The PDK used here is IHP SG13G2 with a modified .lib file: the timing, capacitance and power values were changed, while the .lef, .gds and wire RC files are unchanged. All results below are for the modified .lib, and differ from what the original PDK gives.

[src/rtl/aes_inv_round_ctrl.sv]
// aes_inv_round_ctrl
// Sequencer for an iterative AES decryption datapath. Takes one block and
// its initial round key, applies the initial AddRoundKey and then feeds
// state and key back through an external combinational round NR times.
// The result is held until the consumer takes it.
// Optional feature macro: AES_INV_CTRL_ABORT_EN adds an `abort` input that
// drops an in-flight or finished block and clears all round state.

module aes_inv_round_ctrl #(
   parameter int NR   = 10,
   parameter int RC_W = 4,
   parameter int DW   = 128
) (
   input  logic            clk,
   input  logic            rst,
   input  logic            in_valid,
   output logic            in_ready,
   input  logic [DW-1:0]   data_in,
   input  logic [DW-1:0]   key_in,
   output logic [RC_W-1:0] rc_round,
   output logic            rnd_final,
   output logic [DW-1:0]   ko,
   output logic [DW-1:0]   rnd_state,
   input  logic [DW-1:0]   key_nxt,
   input  logic [DW-1:0]   rnd_nxt,
   output logic            out_valid,
   input  logic            out_ready,
`ifdef AES_INV_CTRL_ABORT_EN
   input  logic            abort,
`endif
   output logic [DW-1:0]   data_out
);

   typedef enum logic [1:0] {
      S_IDLE  = 2'd0,
      S_ROUND = 2'd1,
      S_DONE  = 2'd2
   } fsm_t;

   localparam logic [RC_W-1:0] CNT_ONE  = RC_W'(1);
   localparam logic [RC_W-1:0] CNT_LAST = RC_W'(NR);

   fsm_t            fsm_q, fsm_d;
   logic [RC_W-1:0] cnt_q, cnt_d;
   logic [DW-1:0]   st_q, st_d;
   logic [DW-1:0]   key_q, key_d;
   logic            in_ready_q, in_ready_d;
   logic            out_valid_q, out_valid_d;
   logic [RC_W-1:0] rc_round_q, rc_round_d;
   logic            rnd_final_q, rnd_final_d;
   logic [DW-1:0]   data_out_q, data_out_d;
   logic            abort_w;

`ifdef AES_INV_CTRL_ABORT_EN
   assign abort_w = abort;
`else
   assign abort_w = 1'b0;
`endif

   // Next-state logic for the sequencer plus the registered output values,
   // derived from the next state so outputs line up with the state they describe.
   always_comb begin
      fsm_d = fsm_q;
      cnt_d = cnt_q;
      st_d  = st_q;
      key_d = key_q;
      case (fsm_q)
         S_IDLE: begin
            if (in_valid && in_ready_q) begin
               st_d  = data_in ^ key_in;
               key_d = key_in;
               cnt_d = CNT_ONE;
               fsm_d = S_ROUND;
            end
         end
         S_ROUND: begin
            if (abort_w) begin
               fsm_d = S_IDLE;
               cnt_d = '0;
               st_d  = '0;
               key_d = '0;
            end else begin
               st_d  = rnd_nxt;
               key_d = key_nxt;
               if (cnt_q == CNT_LAST) begin
                  fsm_d = S_DONE;
               end else begin
                  cnt_d = cnt_q + CNT_ONE;
               end
            end
         end
         S_DONE: begin
            if (abort_w) begin
               fsm_d = S_IDLE;
               cnt_d = '0;
               st_d  = '0;
               key_d = '0;
            end else if (out_ready) begin
               // State register keeps the result until the next accept.
               fsm_d = S_IDLE;
               cnt_d = '0;
            end
         end
         default: begin
            fsm_d = S_IDLE;
            cnt_d = '0;
         end
      endcase

      in_ready_d  = (fsm_d == S_IDLE);
      out_valid_d = (fsm_d == S_DONE);
      rc_round_d  = (fsm_d == S_ROUND) ? cnt_d : '0;
      rnd_final_d = (fsm_d == S_ROUND) && (cnt_d == CNT_LAST);
      data_out_d  = (fsm_d == S_DONE) ? st_d : '0;
   end

   // Single register bank for FSM, counter, round state, key and outputs.
   always_ff @(posedge clk or posedge rst) begin
      if (rst) begin
         fsm_q       <= S_IDLE;
         cnt_q       <= '0;
         st_q        <= '0;
         key_q       <= '0;
         in_ready_q  <= 1'b1;
         out_valid_q <= 1'b0;
         rc_round_q  <= '0;
         rnd_final_q <= 1'b0;
         data_out_q  <= '0;
      end else begin
         fsm_q       <= fsm_d;
         cnt_q       <= cnt_d;
         st_q        <= st_d;
         key_q       <= key_d;
         in_ready_q  <= in_ready_d;
         out_valid_q <= out_valid_d;
         rc_round_q  <= rc_round_d;
         rnd_final_q <= rnd_final_d;
         data_out_q  <= data_out_d;
      end
   end

   assign in_ready  = in_ready_q;
   assign out_valid = out_valid_q;
   assign rc_round  = rc_round_q;
   assign rnd_final = rnd_final_q;
   assign data_out  = data_out_q;
   assign ko        = key_q;
   assign rnd_state = st_q;

endmodule

[config.mk]
export PLATFORM = ihp-sg13g2
export DESIGN_NAME = aes_inv_round_ctrl
export DESIGN_NICKNAME = d
export VERILOG_FILES = /design/src/rtl/aes_inv_round_ctrl.sv
export SDC_FILE = /design/constraint.sdc
export NUM_CORES = 1
export LEC_CHECK = 0
export BUFFER_PORTS_ARGS = -buffer_cell sg13g2_buf_2
export CORE_MARGIN = 20
export CORE_UTILIZATION = 40
export CTS_CLUSTER_SIZE = 7
export DETAILED_ROUTE_END_ITERATION = 12
export LIB_FILES = /design/modified/sg13g2_stdcell_typ_1p20V_25C.lib
export PLACE_DENSITY = 0.73
export SLEW_MARGIN = 20
export SYNTH_ARGS = -nofsm -noshare
export SYNTH_HDL_FRONTEND = slang
export SYNTH_SLANG_ARGS = --single-unit
[constraint.sdc]
create_clock -name clk -period 6.1 [get_ports clk]
set_clock_uncertainty 0.15 [all_clocks]
set_input_delay 1.22 -clock clk [delete_from_list [all_inputs] [get_ports clk]]
set_output_delay 1.22 -clock clk [all_outputs]
set_load 0.02 [all_outputs]
[ihp-sg13g2_excerpts/config.mk]
# From ihp-sg13g2/config.mk (excerpt)
# A value set with ?= is a default, which the design's own settings replace.
export DONT_USE_CELLS += \
sg13g2_lgcp_1 \
sg13g2_sighold \
sg13g2_slgcp_1 \
sg13g2_dfrbp_2
export IO_PLACER_V ?= Metal2
export IO_PLACER_H ?= Metal3
export MIN_ROUTING_LAYER    ?= Metal2
export MAX_ROUTING_LAYER    ?= Metal5
[ihp-sg13g2_excerpts/tech.lef]
# From ihp-sg13g2/lef/sg13g2_tech.lef (excerpt)
LAYER Metal1
  TYPE ROUTING ;
  DIRECTION HORIZONTAL ;
  PITCH 0.42 ;
  WIDTH 0.16 ;
END Metal1
LAYER Metal2
  TYPE ROUTING ;
  DIRECTION VERTICAL ;
  PITCH 0.48 ;
  WIDTH 0.20 ;
END Metal2
LAYER Metal3
  TYPE ROUTING ;
  DIRECTION HORIZONTAL ;
  PITCH 0.42 ;
  WIDTH 0.20 ;
END Metal3
LAYER Metal4
  TYPE ROUTING ;
  DIRECTION VERTICAL ;
  PITCH 0.48 ;
  WIDTH 0.20 ;
END Metal4
LAYER Metal5
  TYPE ROUTING ;
  DIRECTION HORIZONTAL ;
  PITCH 0.42 ;
  WIDTH 0.20 ;
END Metal5
# From ihp-sg13g2/lef/sg13g2_stdcell.lef (excerpt)
SITE CoreSite
  CLASS CORE ;
  SIZE 0.48 BY 3.78 ;
END CoreSite
[ihp-sg13g2_excerpts/setRC.tcl]
# From ihp-sg13g2/setRC.tcl (excerpt)
# kohm/um and pF/um, for estimates until the routed wires are extracted.
set_layer_rc -layer Metal2 -resistance 2.53519E-03 -capacitance 1.69121E-04
set_layer_rc -layer Metal3 -resistance 1.54329E-03 -capacitance 1.82832E-04
set_layer_rc -layer Metal4 -resistance 6.31424E-04 -capacitance 1.66454E-04
set_layer_rc -layer Metal5 -resistance 6.84051E-04 -capacitance 8.57431E-05
set_wire_rc -signal -resistance 2.07259E-03 -capacitance 1.73072E-04
set_wire_rc -clock -resistance 2.48603E-03 -capacitance 1.44812E-04
[ihp-sg13g2_excerpts/modified/cells.lib]
/* Modified .lib (not the original IHP SG13G2 values) */
/* Excerpt of the modified library that the flow read. Cells: for some kinds of gate, the type with
   the most instances after synthesis (run 1). Some cells of the worst setup path after synthesis
   (run 1) are included. Delay tables are given for some arcs of that path, cut to the rows and
   columns near its slews and loads. Of an arc's conditions, only those that set its delay on the
   path are kept. Further tables are examples, with their first few index points only. Everything
   else is left out. */
/* /design/modified/sg13g2_stdcell_typ_1p20V_25C.lib (modified) */
library (sg13g2_stdcell_typ_1p20V_25C) {
  delay_model : table_lookup;
  capacitive_load_unit (1,pf);
  leakage_power_unit : "1pW";
  time_unit : "1ns";
  voltage_unit : "1V";
  nom_voltage : 1.2;
  power_lut_template (POWER_7x7ds1) {
    variable_1 : input_transition_time;
    variable_2 : total_output_net_capacitance;
  }
  lu_table_template (TIMING_DELAY_7x7ds1) {
    variable_1 : input_net_transition;
    variable_2 : total_output_net_capacitance;
  }
  power_lut_template (passive_POWER_7x1ds1) {
    variable_1 : input_transition_time;
  }
  cell (sg13g2_a21oi_1) {
    area : 9.072;
    cell_leakage_power : 68.6862;
    pin (Y) {
      direction : "output";
      function : "!((A1*A2)+B1)";
      timing () {
        related_pin : "A1";
        timing_sense : negative_unate;
        timing_type : combinational;
        cell_rise (TIMING_DELAY_7x7ds1) {
          index_1 ("0.0186, 0.0966, 0.174");
          index_2 ("0.001, 0.0234");
          values ( \
            "0.0267388, 0.101861", \
            "0.0414092, 0.120362", \
            "0.0494399, 0.135918" \
          );
        }
      }
    }
    pin (A1) {
      direction : "input";
      capacitance : 0.00268239;
      rise_capacitance : 0.00265747;
      fall_capacitance : 0.00270731;
    }
    pin (A2) {
      direction : "input";
      capacitance : 0.00271405;
      rise_capacitance : 0.00275528;
      fall_capacitance : 0.00267281;
    }
    pin (B1) {
      direction : "input";
      capacitance : 0.00256168;
      rise_capacitance : 0.00262443;
      fall_capacitance : 0.00249893;
    }
  }
  cell (sg13g2_and2_1) {
    area : 9.072;
    cell_leakage_power : 74.3094;
    pin (X) {
      direction : "output";
      function : "(A*B)";
      timing () {
        related_pin : "A";
        timing_sense : positive_unate;
        timing_type : combinational;
        cell_rise (TIMING_DELAY_7x7ds1) {
          index_1 ("0.0186, 0.0966");
          index_2 ("0.001, 0.0234, 0.039");
          values ( \
            "0.0662975, 0.135082, 0.178785", \
            "0.0984872, 0.168245, 0.211872" \
          );
        }
      }
    }
    pin (A) {
      direction : "input";
      capacitance : 0.00269511;
      rise_capacitance : 0.00269703;
      fall_capacitance : 0.00269318;
    }
    pin (B) {
      direction : "input";
      capacitance : 0.00268829;
      rise_capacitance : 0.00274487;
      fall_capacitance : 0.0026317;
    }
  }
  cell (sg13g2_buf_2) {
    area : 9.072;
    cell_leakage_power : 79.8798;
    pin (X) {
      direction : "output";
      function : "A";
      timing () {
        related_pin : "A";
        timing_sense : positive_unate;
        timing_type : combinational;
        cell_rise (TIMING_DELAY_7x7ds1) {
          index_1 ("0.0186, 0.0966");
          index_2 ("0.001, 0.0468");
          values ( \
            "0.0420512, 0.0946515", \
            "0.0701313, 0.123542" \
          );
        }
      }
    }
    pin (A) {
      direction : "input";
      capacitance : 0.00254068;
      rise_capacitance : 0.00258311;
      fall_capacitance : 0.00249825;
    }
  }
  cell (sg13g2_buf_4) {
    area : 14.5152;
    pin (X) {
      direction : "output";
      function : "A";
      timing () {
        related_pin : "A";
        timing_sense : positive_unate;
        timing_type : combinational;
        cell_rise (TIMING_DELAY_7x7ds1) {
          index_1 ("0.0186, 0.0966, 0.174");
          index_2 ("0.001, 0.0936");
          values ( \
            "0.053147, 0.109854", \
            "0.0844215, 0.142015", \
            "0.106552, 0.166" \
          );
        }
      }
    }
    pin (A) {
      direction : "input";
      capacitance : 0.00359109;
      rise_capacitance : 0.00374342;
      fall_capacitance : 0.00343876;
    }
  }
  cell (sg13g2_dfrbpq_1) {
    area : 48.9888;
    cell_leakage_power : 270.573;
    pin (Q) {
      direction : "output";
      function : "IQ";
      timing () {
        related_pin : "CLK";
        timing_sense : non_unate;
        timing_type : rising_edge;
        cell_rise (TIMING_DELAY_7x7ds1) {
          index_1 ("0.0186, 0.0966, 0.174");
          index_2 ("0.001, 0.0234, 0.039");
          values ( \
            "0.168817, 0.23928, 0.286062", \
            "0.209394, 0.280478, 0.327385", \
            "0.237116, 0.30807, 0.354965" \
          );
        }
      }
    }
    pin (CLK) {
      direction : "input";
      capacitance : 0.00224344;
      rise_capacitance : 0.00240517;
      fall_capacitance : 0.00205475;
      internal_power () {
        rise_power (passive_POWER_7x1ds1) {
          index_1 ("0.0186, 0.0966, 0.174");
          values ( \
            "0.0144713, 0.0139653, 0.0139998" \
          );
        }
      }
    }
    pin (D) {
      direction : "input";
      capacitance : 0.00114989;
      rise_capacitance : 0.00114172;
      fall_capacitance : 0.00115807;
    }
    pin (RESET_B) {
      direction : "input";
      capacitance : 0.00412019;
      rise_capacitance : 0.00412824;
      fall_capacitance : 0.00411349;
    }
    ff (IQ,IQN) {
      clear : "RESET_B'";
      clocked_on : "CLK";
      next_state : "D";
    }
  }
  cell (sg13g2_inv_1) {
    area : 5.4432;
    cell_leakage_power : 36.5419;
    pin (Y) {
      direction : "output";
      function : "!(A)";
      timing () {
        related_pin : "A";
        timing_sense : negative_unate;
        timing_type : combinational;
        cell_rise (TIMING_DELAY_7x7ds1) {
          index_1 ("0.0186, 0.0966");
          index_2 ("0.001, 0.0234, 0.039");
          values ( \
            "0.0158348, 0.0653706, 0.0986655", \
            "0.0306717, 0.0980818, 0.132703" \
          );
        }
      }
    }
    pin (A) {
      direction : "input";
      capacitance : 0.00266673;
      rise_capacitance : 0.00271486;
      fall_capacitance : 0.00261861;
    }
  }
  cell (sg13g2_mux2_1) {
    area : 18.144;
    cell_leakage_power : 162.584;
    pin (X) {
      direction : "output";
      function : "(!S*A0)+(S*A1)";
      timing () {
        related_pin : "S";
        timing_sense : negative_unate;
        timing_type : combinational;
        when : "(A0 * !A1)";
        cell_fall (TIMING_DELAY_7x7ds1) {
          index_1 ("0.0186, 0.0966");
          index_2 ("0.001, 0.0234");
          values ( \
            "0.127518, 0.188309", \
            "0.158233, 0.218957" \
          );
        }
      }
      internal_power () {
        related_pin : "S";
        rise_power (POWER_7x7ds1) {
          index_1 ("0.0186, 0.0966");
          index_2 ("0.001, 0.0234");
          values ( \
            "0.00862293, 0.0089845", \
            "0.00853616, 0.00887939" \
          );
        }
      }
    }
    pin (A0) {
      direction : "input";
      capacitance : 0.00239127;
      rise_capacitance : 0.00242779;
      fall_capacitance : 0.00235475;
    }
    pin (A1) {
      direction : "input";
      capacitance : 0.00248076;
      rise_capacitance : 0.00251713;
      fall_capacitance : 0.0024444;
    }
    pin (S) {
      direction : "input";
      capacitance : 0.00434327;
      rise_capacitance : 0.00438307;
      fall_capacitance : 0.00430347;
    }
  }
  cell (sg13g2_nand2_1) {
    area : 7.2576;
    cell_leakage_power : 38.9979;
    pin (Y) {
      direction : "output";
      function : "!(A*B)";
      timing () {
        related_pin : "A";
        timing_sense : negative_unate;
        timing_type : combinational;
        cell_rise (TIMING_DELAY_7x7ds1) {
          index_1 ("0.0186, 0.0966");
          index_2 ("0.001, 0.0234, 0.039");
          values ( \
            "0.0149939, 0.0573278, 0.0858634", \
            "0.0288457, 0.0854786, 0.115032" \
          );
        }
      }
      internal_power () {
        related_pin : "B";
        rise_power (POWER_7x7ds1) {
          index_1 ("0.0186, 0.0966");
          index_2 ("0.001, 0.0234");
          values ( \
            "0.00216751, 0.00233145", \
            "0.001998, 0.00218019" \
          );
        }
      }
    }
    pin (A) {
      direction : "input";
      capacitance : 0.00259734;
      rise_capacitance : 0.00263488;
      fall_capacitance : 0.0025598;
    }
    pin (B) {
      direction : "input";
      capacitance : 0.00268031;
      rise_capacitance : 0.00278643;
      fall_capacitance : 0.00257418;
    }
  }
  cell (sg13g2_nor2_1) {
    area : 7.2576;
    cell_leakage_power : 77.9481;
    pin (Y) {
      direction : "output";
      function : "!(A+B)";
    }
    pin (A) {
      direction : "input";
      capacitance : 0.00331434;
      rise_capacitance : 0.00328328;
      fall_capacitance : 0.00334541;
    }
    pin (B) {
      direction : "input";
      capacitance : 0.00318178;
      rise_capacitance : 0.00326212;
      fall_capacitance : 0.00310142;
    }
  }
  cell (sg13g2_nor2b_1) {
    area : 9.072;
    pin (Y) {
      direction : "output";
      function : "!(A+!B_N)";
      timing () {
        related_pin : "B_N";
        timing_sense : positive_unate;
        timing_type : combinational;
        cell_fall (TIMING_DELAY_7x7ds1) {
          index_1 ("0.0186, 0.0966");
          index_2 ("0.001, 0.0234, 0.039");
          values ( \
            "0.0518573, 0.0993687, 0.130165", \
            "0.0812449, 0.129796, 0.160661" \
          );
        }
      }
    }
    pin (A) {
      direction : "input";
      capacitance : 0.00318659;
      rise_capacitance : 0.00326714;
      fall_capacitance : 0.00310604;
    }
    pin (B_N) {
      direction : "input";
      capacitance : 0.00246986;
      rise_capacitance : 0.00250278;
      fall_capacitance : 0.00243696;
    }
  }
  cell (sg13g2_o21ai_1) {
    area : 9.072;
    cell_leakage_power : 88.648;
    pin (Y) {
      direction : "output";
      function : "!((A1+A2)*B1)";
      timing () {
        related_pin : "A2";
        timing_sense : negative_unate;
        timing_type : combinational;
        cell_rise (TIMING_DELAY_7x7ds1) {
          index_1 ("0.0186, 0.0966");
          index_2 ("0.001, 0.0234");
          values ( \
            "0.0438629, 0.162273", \
            "0.065923, 0.188994" \
          );
        }
      }
    }
    pin (A1) {
      direction : "input";
      capacitance : 0.00364127;
      rise_capacitance : 0.00374131;
      fall_capacitance : 0.00354123;
    }
    pin (A2) {
      direction : "input";
      capacitance : 0.00360785;
      rise_capacitance : 0.00380974;
      fall_capacitance : 0.00340595;
    }
    pin (B1) {
      direction : "input";
      capacitance : 0.0034664;
      rise_capacitance : 0.00356359;
      fall_capacitance : 0.00336921;
    }
  }
  cell (sg13g2_xor2_1) {
    area : 14.5152;
    cell_leakage_power : 175.576;
    pin (X) {
      direction : "output";
      function : "(A^B)";
      timing () {
        related_pin : "A";
        timing_sense : non_unate;
        timing_type : combinational;
        cell_rise (TIMING_DELAY_7x7ds1) {
          index_1 ("0.0186, 0.0966");
          index_2 ("0.001, 0.0234, 0.039");
          values ( \
            "0.0563772, 0.18304, 0.269792", \
            "0.083846, 0.214816, 0.30185" \
          );
        }
      }
    }
    pin (A) {
      direction : "input";
      capacitance : 0.00499838;
      rise_capacitance : 0.00505788;
      fall_capacitance : 0.00493889;
    }
    pin (B) {
      direction : "input";
      capacitance : 0.00446798;
      rise_capacitance : 0.00453859;
      fall_capacitance : 0.00439737;
    }
  }
}
# results with the modified .lib
After elaboration in Yosys (flattened, before gate mapping)

Cells that the tools add are included.

Add/sub/neg operators: 1
$mul: 0
Div/mod/pow operators: 0
Order comparisons: 0
Equality and inequality tests: 7
Shifts and indexed selects: 0
Mux-type cells: 14
Bitwise gates (word level): 1
Reductions and logical operators: 6

Operators with widths:

| cell                | number |
|---|---|
| $pmux 128 s2        | 2 |
| $mux 128            | 3 |
| $xor 128x128->128   | 1 |
| $mux 4              | 4 |
| $pmux 4 s3          | 1 |
| $eq 4x4->1 const B  | 2 |
| $mux 2              | 3 |
| $pmux 2 s3          | 1 |
| $add 4x1->4 const B | 1 |
| $eq 2x1->1 const B  | 2 |
| $eq 2x2->1 const B  | 2 |
| $logic_not 2->1     | 2 |
| $logic_and 1x1->1   | 2 |
| $ne 2x2->1 const B  | 1 |
| $reduce_and 2->1    | 1 |
| $reduce_bool 2->1   | 1 |

Register bits: 397
Bits in latches: 0
RAM bits: 0
Memory bits (read-only): 0
Output and inout port bits: 391
Word-level logic and storage cells: 38
Memories kept: 0

Depth between registers and ports, before layout

Gate-level depths: netlist (run 1).

Depth in word-level cells: 5
Depth in mapped cells: 7

Worst setup path before layout (run 1)

Ideal clock, no wire load.

Kind: input port to flip-flop
Start point: in in_valid
End point: reg key_q[100] (netlist: ko[100])
Arrival time: 1.714 ns
Data required time: 5.819 ns
Slack: 4.106 ns
Cell stages on the path: 6
Cells stage by stage: nor2b_1 > o21ai_1 > buf_2 > buf_4 > buf_4 > mux2_1

Longest elaborated chain between the ends: 3

RTL lines:

| element                           | RTL line | text |
|---|---|---|
| from (decl)                       | 16       | `input logic in_valid,` |
| $logic_and 1x1->1                 | 69       | `if (in_valid && in_ready_q) begin` |
| $ne 2x2->1 (no source line)       | -        |  |
| $reduce_and 2->1 (no source line) | -        |  |
| to (signal assigned)              | 133      | `key_q <= key_d;` |
| to (decl)                         | 46       | `logic [DW-1:0] key_q, key_d;` |

Every way passes these cells.
A chain may end at the register's enable or synchronous reset.

Worst setup path in the final report (run 1)

Start point: in in_valid
End point: reg key_q[81] (netlist: ko[81])

Same word-level chain as after synthesis.

Use of the excerpt's cells after synthesis (run 1)

Cells by type:

| cell             | number | area of all instances (um^2) |
|---|---|---|
| dfrbpq_1         | 396    | 19,399.6 |
| nand2_1          | 258    | 1,872.5 |
| mux2_1           | 256    | 4,644.9 |
| a21oi_1          | 131    | 1,188.4 |
| xor2_1           | 128    | 1,857.9 |
| buf_2            | 50     | 453.6 |
| buf_4            | 19     | 275.8 |
| inv_1            | 9      | 49.0 |
| and2_1           | 4      | 36.3 |
| o21ai_1          | 4      | 36.3 |
| nor2_1           | 4      | 29.0 |
| nor2b_1          | 2      | 18.1 |
| other types (12) | 162    | 1,911.1 |
| total            | 1,423  | 31,772.5 |

Cell delays on the worst setup path before layout (run 1)

Ideal clock, no wire load.

Kind: input port to flip-flop
Arrival at the input port: 1.2200 ns

Arcs:

| cell    | pins     | transitions  | slew at the input (ns) | fanout | load capacitance (pF) | arc delay (ns) | arrival at the output (ns) |
|---|---|---|---|---|---|---|---|
| nor2b_1 | B_N -> Y | fall -> fall | 0.0000                 | 3      | 0.0088                | 0.0612         | 1.2812 |
| o21ai_1 | A2 -> Y  | fall -> rise | 0.0356                 | 1      | 0.0026                | 0.0571         | 1.3384 |
| buf_2   | A -> X   | rise -> rise | 0.0497                 | 4      | 0.0138                | 0.0681         | 1.4064 |
| buf_4   | A -> X   | rise -> rise | 0.0307                 | 10     | 0.0374                | 0.0804         | 1.4868 |
| buf_4   | A -> X   | rise -> rise | 0.0406                 | 10     | 0.0438                | 0.0883         | 1.5751 |
| mux2_1  | S -> X   | rise -> fall | 0.0453                 | 1      | 0.0012                | 0.1384         | 1.7135 |

Arrival time: 1.7135 ns
Data required time: 5.8194 ns
Slack: 4.1058 ns

# results with the modified .lib
==> results of run 1 <==
-- kinds of logic after synthesis --
| family | after synthesis | synth area share [%] |
|---|---|---|
| and+or+nand+nor | 275 | 6.43 |
| muxes | 256 | 14.6 |
| xor gates and xnor gates | 131 | 5.98 |
| AOI/OAI and AO/OA | 267 | 8.38 |
| buffers and inverters | 98 | 3.52 |
| DFF | 396 | 61.1 |
-- routing by layer --
metal   GRT usage [%]  vias up
Metal5          0.311        -
Metal4          0.397       32
Metal3           21.6      465
Metal2           28.3     7471
Metal1              -     7450
-- where the power goes --
| part | switching (W) | internal, W |
|---|---|---|
| combinational | 0.00192 | 0.00177 |
| clock | 0.000776 | 0.00299 |
| sequential | 0.000304 | 0.00629 |
| total | 0.00300 | 0.0110 |
-- sequential cells by signal, indices dropped and copies added, names as in the netlist --
signal,cells
rc_round,4
rnd_final,1
fsm_q,2
cnt_q,4
ko,128
in_ready,1
rnd_state,128
data_out,128
-- synth_stat cells (8+ instances only) --
library cell and number:
buf_2 50, mux2_1 256, a22oi_1 129, buf_1 8
nand2_1 258, inv_1 9, buf_4 19, dfrbpq_1 396
a21oi_1 131, buf_8 12, xor2_1 128
-- final cells by class --
cell class / instances / area (um2) / share of cell area [%]
repair buffers: 1093 / 9580 / 21.8
flip-flops and latches: 396 / 19400 / 44.1
multi-input cells: 929 / 11300 / 25.6
clock buffers: 82 / 3700 / 8.41
inverters: 9 / 49.0 / 0.111
-- through the flow --
| step | cells | hold slack (ns) | utilization (%) | area [um2] |
|---|---|---|---|---|
| CTS | 2509 | 0.116 | 56.7 | 44000 |
| global route | 2509 | 0.133 | 56.7 | 44000 |
| floorplan | 1423 | 0.146 | - | 31800 |
| finish | 2509 | 0.122 | 56.7 | 44000 |
| global placement | 2427 | 0.115 | 51.9 | 40300 |
| detailed placement | 2427 | 0.116 | 51.9 | 40300 |
-- critical path: cells and delay by family --
family	cells	cell delay (ns)
AO/OA/AOI/OAI	1	0.19
buffers and inverters	8	1.04
multiplexers	1	0.17
AND/OR/NAND/NOR	1	0.08
-- worst max-delay path by stage --
stage / to / depth (start not counted)
finish: ko[81]$_DFFE_PP0P_ / 11
global route: ko[82]$_DFFE_PP0P_ / 11
CTS: ko[83]$_DFFE_PP0P_ / 11
detailed placement: ko[83]$_DFFE_PP0P_ / 11
global placement: ko[82]$_DFFE_PP0P_ / 11
floorplan: cnt_q[0]$_DFF_PP0_ / 1
==> flow_summary_export.csv, run 1 <==
group,metric,value,unit
run_status,status,"complete, but fails checks",
sta,fmax,360,MHz
run_status,violations,"fanout limit",
drt,drtAntennaViolNets,0,
sta,setup-tns-final,0,ns
worst_hold_path,hold-path-endpoint,"rnd_state[87]$_DFF_PP0_",
placed_design,gp_congestion,0.707,
final_layout,final_cell_mix,"906 x buf_2, 396 x dfrbpq_1, 258 x nand2_1",
synthesis,synth_top_area_share,61.1,%
final_layout,filler_cell_count,3917,
floorplan,row_count,73,
synthesis,synth_cell_types,24,
global_route,first_global_vias,16200,
setup_path,path_class,"input port to flop",
setup_path,cp_common_cell,"buf_1",
floorplan,nWellTaps,0,
clock_network,clockBufferDepth,3,
clock_network,cts_htree_levels,4,
setup_path,cp_slowest_cell,"o21ai_1",
sta,post-route-min-period,2.78,ns
setup_path,slowest_delay,0.19,ns
global_route,grt_pass1_wl,141000,um
clock_network,post-cts-setup-buffers,0,
final_layout,layout-drive-gt1-share,39.5,%
clock_network,clock_latency,0.22,ns
synthesis,avgSynthCellArea,22.3,um2
clock_network,post_cts_resized,0,
synthesis,synth_cells,1423,
setup_path,reg2reg_depth,9,
setup_path,start_kind,"input port",
synthesis,yosys_warnings,1,
clock_network,clk_pin_slew_worst_paths,0.02,ns
worst_hold_path,hold_path_startpoint,"rnd_state[87]$_DFF_PP0_",
synthesis,yosys.area.top_type,"dfrbpq_1",
sta,rsz0062_at_grt,"no",
sta,worst_pin_slew,0.279,ns
drt,wire_per_inst,41.5,um
flow_run,maxCapViolations,0,
setup_path,cp.required,6.04,ns
drt,top_layer,"Metal5",
clock_network,cts_hold_buf,0,
setup_path,cp_data_arrival_time,2.72,ns
global_route,grt_max_degree,17,
sta,drv_slew,0,
power_and_ir_drop,powerDensity,319,nW/um2
power_and_ir_drop,leakagePower,1750,nW
worst_hold_path,whs_path_depth,2,
floorplan,fp.dieArea,104000,um2
final_layout,area_delta_synth_final,38.4,%
synthesis,synth.area.top_cells,"dfrbpq_1 61%, mux2_1 15%, nand2_1 5.9%",
global_route,overflow,0,
global_route,antenna_found_initial,0,
sta,setup-violations-final,0,
setup_path,r2r-end,"ko[86]$_DFFE_PP0P_",
sta,hold_violations,0,
floorplan,die_x,322,um
placed_design,port_buffers,906,
final_layout,final_common_cell,"buf_2",
drt,wl_metal3,50300,um
setup_path,r2r-start,"fsm_q[1]$_DFF_PP0_",
drt,first_pass_iters,5,
synthesis,syn_nets,1939,
clock_network,cts_root_buf,"buf_16",
drt,metal4WireLength,4060,um
drt,vias,15400,
floorplan,die_h,322,um
setup_path,crit_chain,"buf_2 > nor2b_1 > o21ai_1 > buf_1 > buf_1 > buf_1 > buf_1 > buf_1 > buf_1 > buf_1 > mux2_1",
sta,fin_crit_sh,45.5,%
clock_network,clock-sinks,396,
floorplan,core-area,77600,um2
worst_hold_path,hold_path.class,"flop to flop",
synthesis,syn_area,31800,um2
clock_network,cts_inserted_buffers,74,
sta,drv_fanout,1,
setup_path,crit_path_start,"in_valid",
drt,drc_errors,0,
placed_design,dp_hpwl,89200,um
synthesis,synth.yosys.seq_area_share,61.1,%
drt,wl_metal2,48900,um
placed_design,post-place-ws,3.10,ns
power_and_ir_drop,ir_drop,0.00504,V
final_layout,diodes,0,
global_route,grt_usage,12.5,%
power_and_ir_drop,total_power,0.0140,W
setup_path,end_kind,"flop",
setup_path,path_max_fanout,8,
drt,postRouteWirelength,104000,um
synthesis,synthFlopType,"dfrbpq_1",
drt,drt-initial-drc-count,818,
setup_path,r2r_slack,4.07,ns
floorplan,initial_core_util,40.9,%
sta,worst_slack,3.32,ns
clock_network,tritoncts,"built",
synthesis,ys_ff_latch,396,
final_layout,nNetsFinal,3019,
drt,via_per_inst,6.15,
sta,slew_headroom,88.9,%
floorplan,ios,907,
(Power assumes the default switching activity.)
==> run 2: changes to the inputs <==
- clock period: 6.1 -> 2.25 ns (I/O delays scaled with it)
# results with the modified .lib
==> flow_summary_export.csv, run 2 (synthesized netlist as in run 1, its figures left out) <==
group,metric,value,unit
run_status,status,"complete, but fails checks",
run_status,violations,"fanout limit",
sta,rsz0062_at_grt,"no",
clock_network,cts_inserted_buffers,74,
setup_path,path_class,"flop to flop",
power_and_ir_drop,combPwrFrac,26.5,%
clock_network,post_cts_resized,0,
global_route,grt_pass1_wl,145000,um
clock_network,clk_pin_slew_worst_paths,0.02,ns
final_layout,final_cell_mix,"917 x buf_2, 396 x dfrbpq_1, 258 x nand2_1",
sta,worst_pin_slew,0.325,ns
drt,via_per_inst,6.08,
sta,fmax,625,MHz
drt,drtAntennaViolNets,0,
power_and_ir_drop,leakagePower,1740,nW
placed_design,dp_hpwl,91300,um
clock_network,clock_latency,0.22,ns
setup_path,cp_data_arrival_time,1.54,ns
final_layout,nNetsFinal,3039,
sta,slew_headroom,87.0,%
drt,wire_per_inst,42.2,um
global_route,top_usage_layer,"Metal2",
final_layout,final_common_cell,"buf_2",
final_layout,diodes,0,
sta,fin_hold_ws,0.122,ns
drt,drc_errors,0,
global_route,metal3_usage,22.6,%
global_route,overflow,0,
final_layout,filler_cell_count,3937,
sta,drv_fanout,1,
global_route,first_global_vias,16500,
global_route,metal4_usage,0.673,%
flow_run,maxCapViolations,0,
sta,post-route-min-period,1.60,ns
global_route,grt_usage,12.9,%
setup_path,r2r_slack,0.65,ns
final_layout,area_delta_synth_final,39.1,%
global_route,use_metal2,29.0,%
clock_network,cts_htree_levels,4,
drt,first_pass_iters,4,
floorplan,die_h,322,um
final_layout,layout-drive-gt1-share,39.9,%
worst_hold_path,hold-path-endpoint,"rnd_state[67]$_DFF_PP0_",
power_and_ir_drop,clockPowerShare,26.7,%
clock_network,cts_root_buf,"buf_16",
worst_hold_path,hold_path.class,"flop to flop",
global_route,grt_max_degree,17,
power_and_ir_drop,switchingPower,0.00820,W
sta,setup-tns-final,0,ns
sta,hold_violations,0,
placed_design,gp_congestion,0.719,
power_and_ir_drop,ir_drop,0.0136,V
setup_path,r2r-end,"ko[106]$_DFFE_PP0P_",
sta,drv_slew,0,
drt,drt-initial-drc-count,852,
setup_path,cp.required,2.19,ns
setup_path,start_kind,"flop",
clock_network,clockBufferDepth,3,
power_and_ir_drop,p_seq_share,46.8,%
power_and_ir_drop,swShare,21.4,%
floorplan,fp.dieArea,104000,um2
floorplan,row_count,73,
clock_network,clock-sinks,396,
global_route,antenna_found_initial,0,
floorplan,initial_core_util,40.9,%
drt,postRouteWirelength,107000,um
sta,fin_crit_sh,71.1,%
clock_network,cts_hold_buf,0,
placed_design,port_buffers,906,
drt,vias,15400,
floorplan,core-area,77600,um2
setup_path,end_kind,"flop",
floorplan,ios,907,
sta,setup-violations-final,0,
floorplan,nWellTaps,0,
floorplan,die_x,322,um
setup_path,r2r-start,"fsm_q[1]$_DFF_PP0_",
power_and_ir_drop,internal_power,0.0300,W
clock_network,post-cts-setup-buffers,0,
setup_path,reg2reg_depth,6,
power_and_ir_drop,powerDensity,865,nW/um2
worst_hold_path,whs_path_depth,2,
setup_path,path_max_fanout,8,
worst_hold_path,hold_path_startpoint,"rnd_state[67]$_DFF_PP0_",
clock_network,tritoncts,"built",
-- run 2: cell count changes in the layout (fill, tap and decap cells not counted) --
cell and delta:
buf_1 +4, buf_2 +11, buf_4 +3, buf_8 +2
inv_1 -1, inv_4 +1
-- run 2: cell type report --
cell class,count,area [um2],share of cell area (%)
repair buffers,1113,9800,22.2
clock buffers,82,3700,8.36
flip-flops and latches,396,19400,43.9
inverters,9,54.4,0.123
multi-input cells,929,11300,25.5
-- run 2: metal layers --
layer   vias up  share of wire, %  wire [um]
Metal3      373                49      52300
Metal4       10               3.6       3800
Metal2     7495                47      50300
Metal1     7508                 -          -
Metal5        -              0.25        264
-- run 2: stage by stage --
step	instance area, um2	cells	utilization, %	power, W	setup slack [ns]
detailed placement	40500	2447	52.2	0.0280	0.579
global placement	40500	2447	52.2	0.0278	0.617
finish	44200	2529	57.0	0.0382	0.650
floorplan	31800	1423	-	0.0233	0.325
CTS	44200	2529	57.0	0.0383	0.657
global route	44200	2529	57.0	0.0393	0.521
-- run 2: worst max-delay path by stage --
| stage | start | end | slack, ns |
|---|---|---|---|
| after CTS | fsm_q[0]$_DFF_PP0_ | data_out[41]$_DFF_PP0_ | 0.66 |
| after global placement | in_valid | ko[49]$_DFFE_PP0P_ | 0.62 |
| after global routing | fsm_q[0]$_DFF_PP0_ | data_out[41]$_DFF_PP0_ | 0.52 |
| after detailed placement | in_valid | ko[74]$_DFFE_PP0P_ | 0.58 |
| final | fsm_q[1]$_DFF_PP0_ | ko[106]$_DFFE_PP0P_ | 0.65 |
| after floorplan | rst | cnt_q[0]$_DFF_PP0_ | 0.32 |
-- run 2: critical path: stages (launching register included) --
cell and delay (ns):
dfrbpq_1 0.23, nor2_2 0.25, buf_2 0.17, buf_4 0.11, buf_1 0.17, mux2_1 0.25
mux2_1 0.12
-- run 2: power groups by stage --
stage               registers, W  clock network (W)  logic (W)
global placement          0.0179                  0    0.00995
CTS                       0.0179             0.0103     0.0101
floorplan                 0.0191                  0    0.00416
global route              0.0181             0.0105     0.0107
finish                    0.0179             0.0102     0.0101
detailed placement        0.0179                  0     0.0101
==> run 3: changes to the inputs <==
- PLACE_DENSITY: 0.73 -> 0.7
- clock period: 2.25 -> 1.6 ns (I/O delays scaled with it)
# results with the modified .lib
==> flow_summary_export.csv, run 3 (synthesized netlist as in run 1, its figures left out) <==
group,metric,value,unit
run_status,status,"complete, but fails checks",
run_status,violations,"fanout limit",
worst_hold_path,hold_path.class,"input port to flop",
setup_path,start_kind,"flop",
placed_design,gp_congestion,0.675,
clock_network,clk_pin_slew_worst_paths,0.02,ns
floorplan,die_h,322,um
sta,hold_violations,0,
sta,rsz0062_at_grt,"no",
sta,drv_slew,0,
clock_network,clock_latency,0.22,ns
drt,postRouteWirelength,109000,um
floorplan,nWellTaps,0,
global_route,overflow,0,
global_route,antenna_found_initial,0,
setup_path,end_kind,"flop",
floorplan,fp.dieArea,104000,um2
power_and_ir_drop,powerDensity,1220,nW/um2
setup_path,cp_data_arrival_time,1.29,ns
drt,first_pass_iters,4,
clock_network,cts_htree_levels,4,
floorplan,ios,907,
sta,drv_fanout,1,
final_layout,layout-drive-gt1-share,41.4,%
final_layout,final_cell_mix,"945 x buf_2, 396 x dfrbpq_1, 258 x nand2_1",
final_layout,diodes,0,
clock_network,clock-sinks,396,
power_and_ir_drop,ir_drop,0.0356,V
sta,fmax,742,MHz
placed_design,port_buffers,906,
sta,setup-violations-final,0,
final_layout,nNetsFinal,3050,
setup_path,path_class,"flop to flop",
clock_network,cts_inserted_buffers,74,
drt,drc_errors,0,
sta,worst_slack,0.252,ns
drt,drt-initial-drc-count,805,
sta,fin_hold_ws,0.106,ns
global_route,grt_pass1_wl,147000,um
drt,via_per_inst,6.09,
global_route,grt_usage,13.1,%
sta,fin_crit_sh,84.3,%
setup_path,r2r_slack,0.25,ns
global_route,first_global_vias,16600,
final_layout,area_delta_synth_final,40.1,%
global_route,grt_max_degree,17,
drt,drtAntennaViolNets,0,
clock_network,clockBufferDepth,3,
drt,wire_per_inst,42.8,um
floorplan,core-area,77600,um2
floorplan,die_x,322,um
sta,slew_headroom,89.2,%
sta,worst_pin_slew,0.272,ns
flow_run,maxCapViolations,0,
final_layout,final_common_cell,"buf_2",
setup_path,path_max_fanout,8,
final_layout,filler_cell_count,3904,
clock_network,cts_root_buf,"buf_16",
floorplan,initial_core_util,40.9,%
clock_network,post_cts_resized,0,
sta,post-route-min-period,1.35,ns
placed_design,dp_hpwl,92800,um
floorplan,row_count,73,
clock_network,cts_hold_buf,0,
setup_path,cp.required,1.54,ns
sta,setup-tns-final,0,ns
drt,vias,15500,
placed_design,post-place-ws,0.164,ns
clock_network,tritoncts,"built",
clock_network,post-cts-setup-buffers,0,
power_and_ir_drop,leakagePower,1730,nW
final_layout,final_core_utilization,57.3,%
## run 3: changes by cell type in the layout (fill, tap and decap cells not counted)
cell	delta
buf_8	+6
inv_8	+1
buf_2	+28
inv_4	-1
buf_1	-32
buf_4	+9
## run 3: critical path: stages (launching register included)
cell	delay (ns)
dfrbpq_1	0.25
nor2_2	0.10
buf_8	0.10
buf_4	0.11
buf_1	0.15
mux2_1	0.23
mux2_1	0.12
## run 3: worst paths after layout
kind,endpoint,cells after the start,start
setup / recovery,ko[103]$_DFFE_PP0P_,6,fsm_q[1]$_DFF_PP0_
hold / removal,rnd_state[118]$_DFF_PP0_,3,rnd_nxt[118]
setup reg to reg,ko[103]$_DFFE_PP0P_,6,fsm_q[1]$_DFF_PP0_
hold reg to reg,rnd_state[118]$_DFF_PP0_,2,rnd_state[118]$_DFF_PP0_
max in group asynchronous,data_out[42]$_DFF_PP0_,5,rst
min in group asynchronous,ko[82]$_DFFE_PP0P_,3,rst
## run 3: cell type report
| cell class | instances | area (um2) | area share [%] |
|---|---|---|---|
| Clock buffer | 82 | 3700 | 8.31 |
| Inverter | 9 | 61.7 | 0.139 |
| Multi-Input combinational cell | 929 | 11300 | 25.3 |
| Sequential cell | 396 | 19400 | 43.6 |
| Timing Repair Buffer | 1124 | 10100 | 22.7 |
## run 3: power by group
part           internal (W)  switching [W]
Sequential           0.0240        0.00124
Combinational       0.00724        0.00740
Clock                0.0114        0.00302
## run 3: per-layer routing
layer   wire [um]  vias up  global-route usage, %
Metal4       3200       14                  0.516
Metal2      52000     7558                   29.3
Metal5        311        -                 0.0596
Metal1          -     7514                      -
Metal3      53100      375                   23.2
## run 3: per-stage QoR
step | total power [W] | instances | instance area (um2)
after floorplan | 0.0327 | 1423 | 31800
after global placement | 0.0396 | 2458 | 40800
after detailed placement | 0.0398 | 2458 | 40800
after CTS | 0.0542 | 2540 | 44500
after global routing | 0.0557 | 2540 | 44500
final | 0.0543 | 2540 | 44500
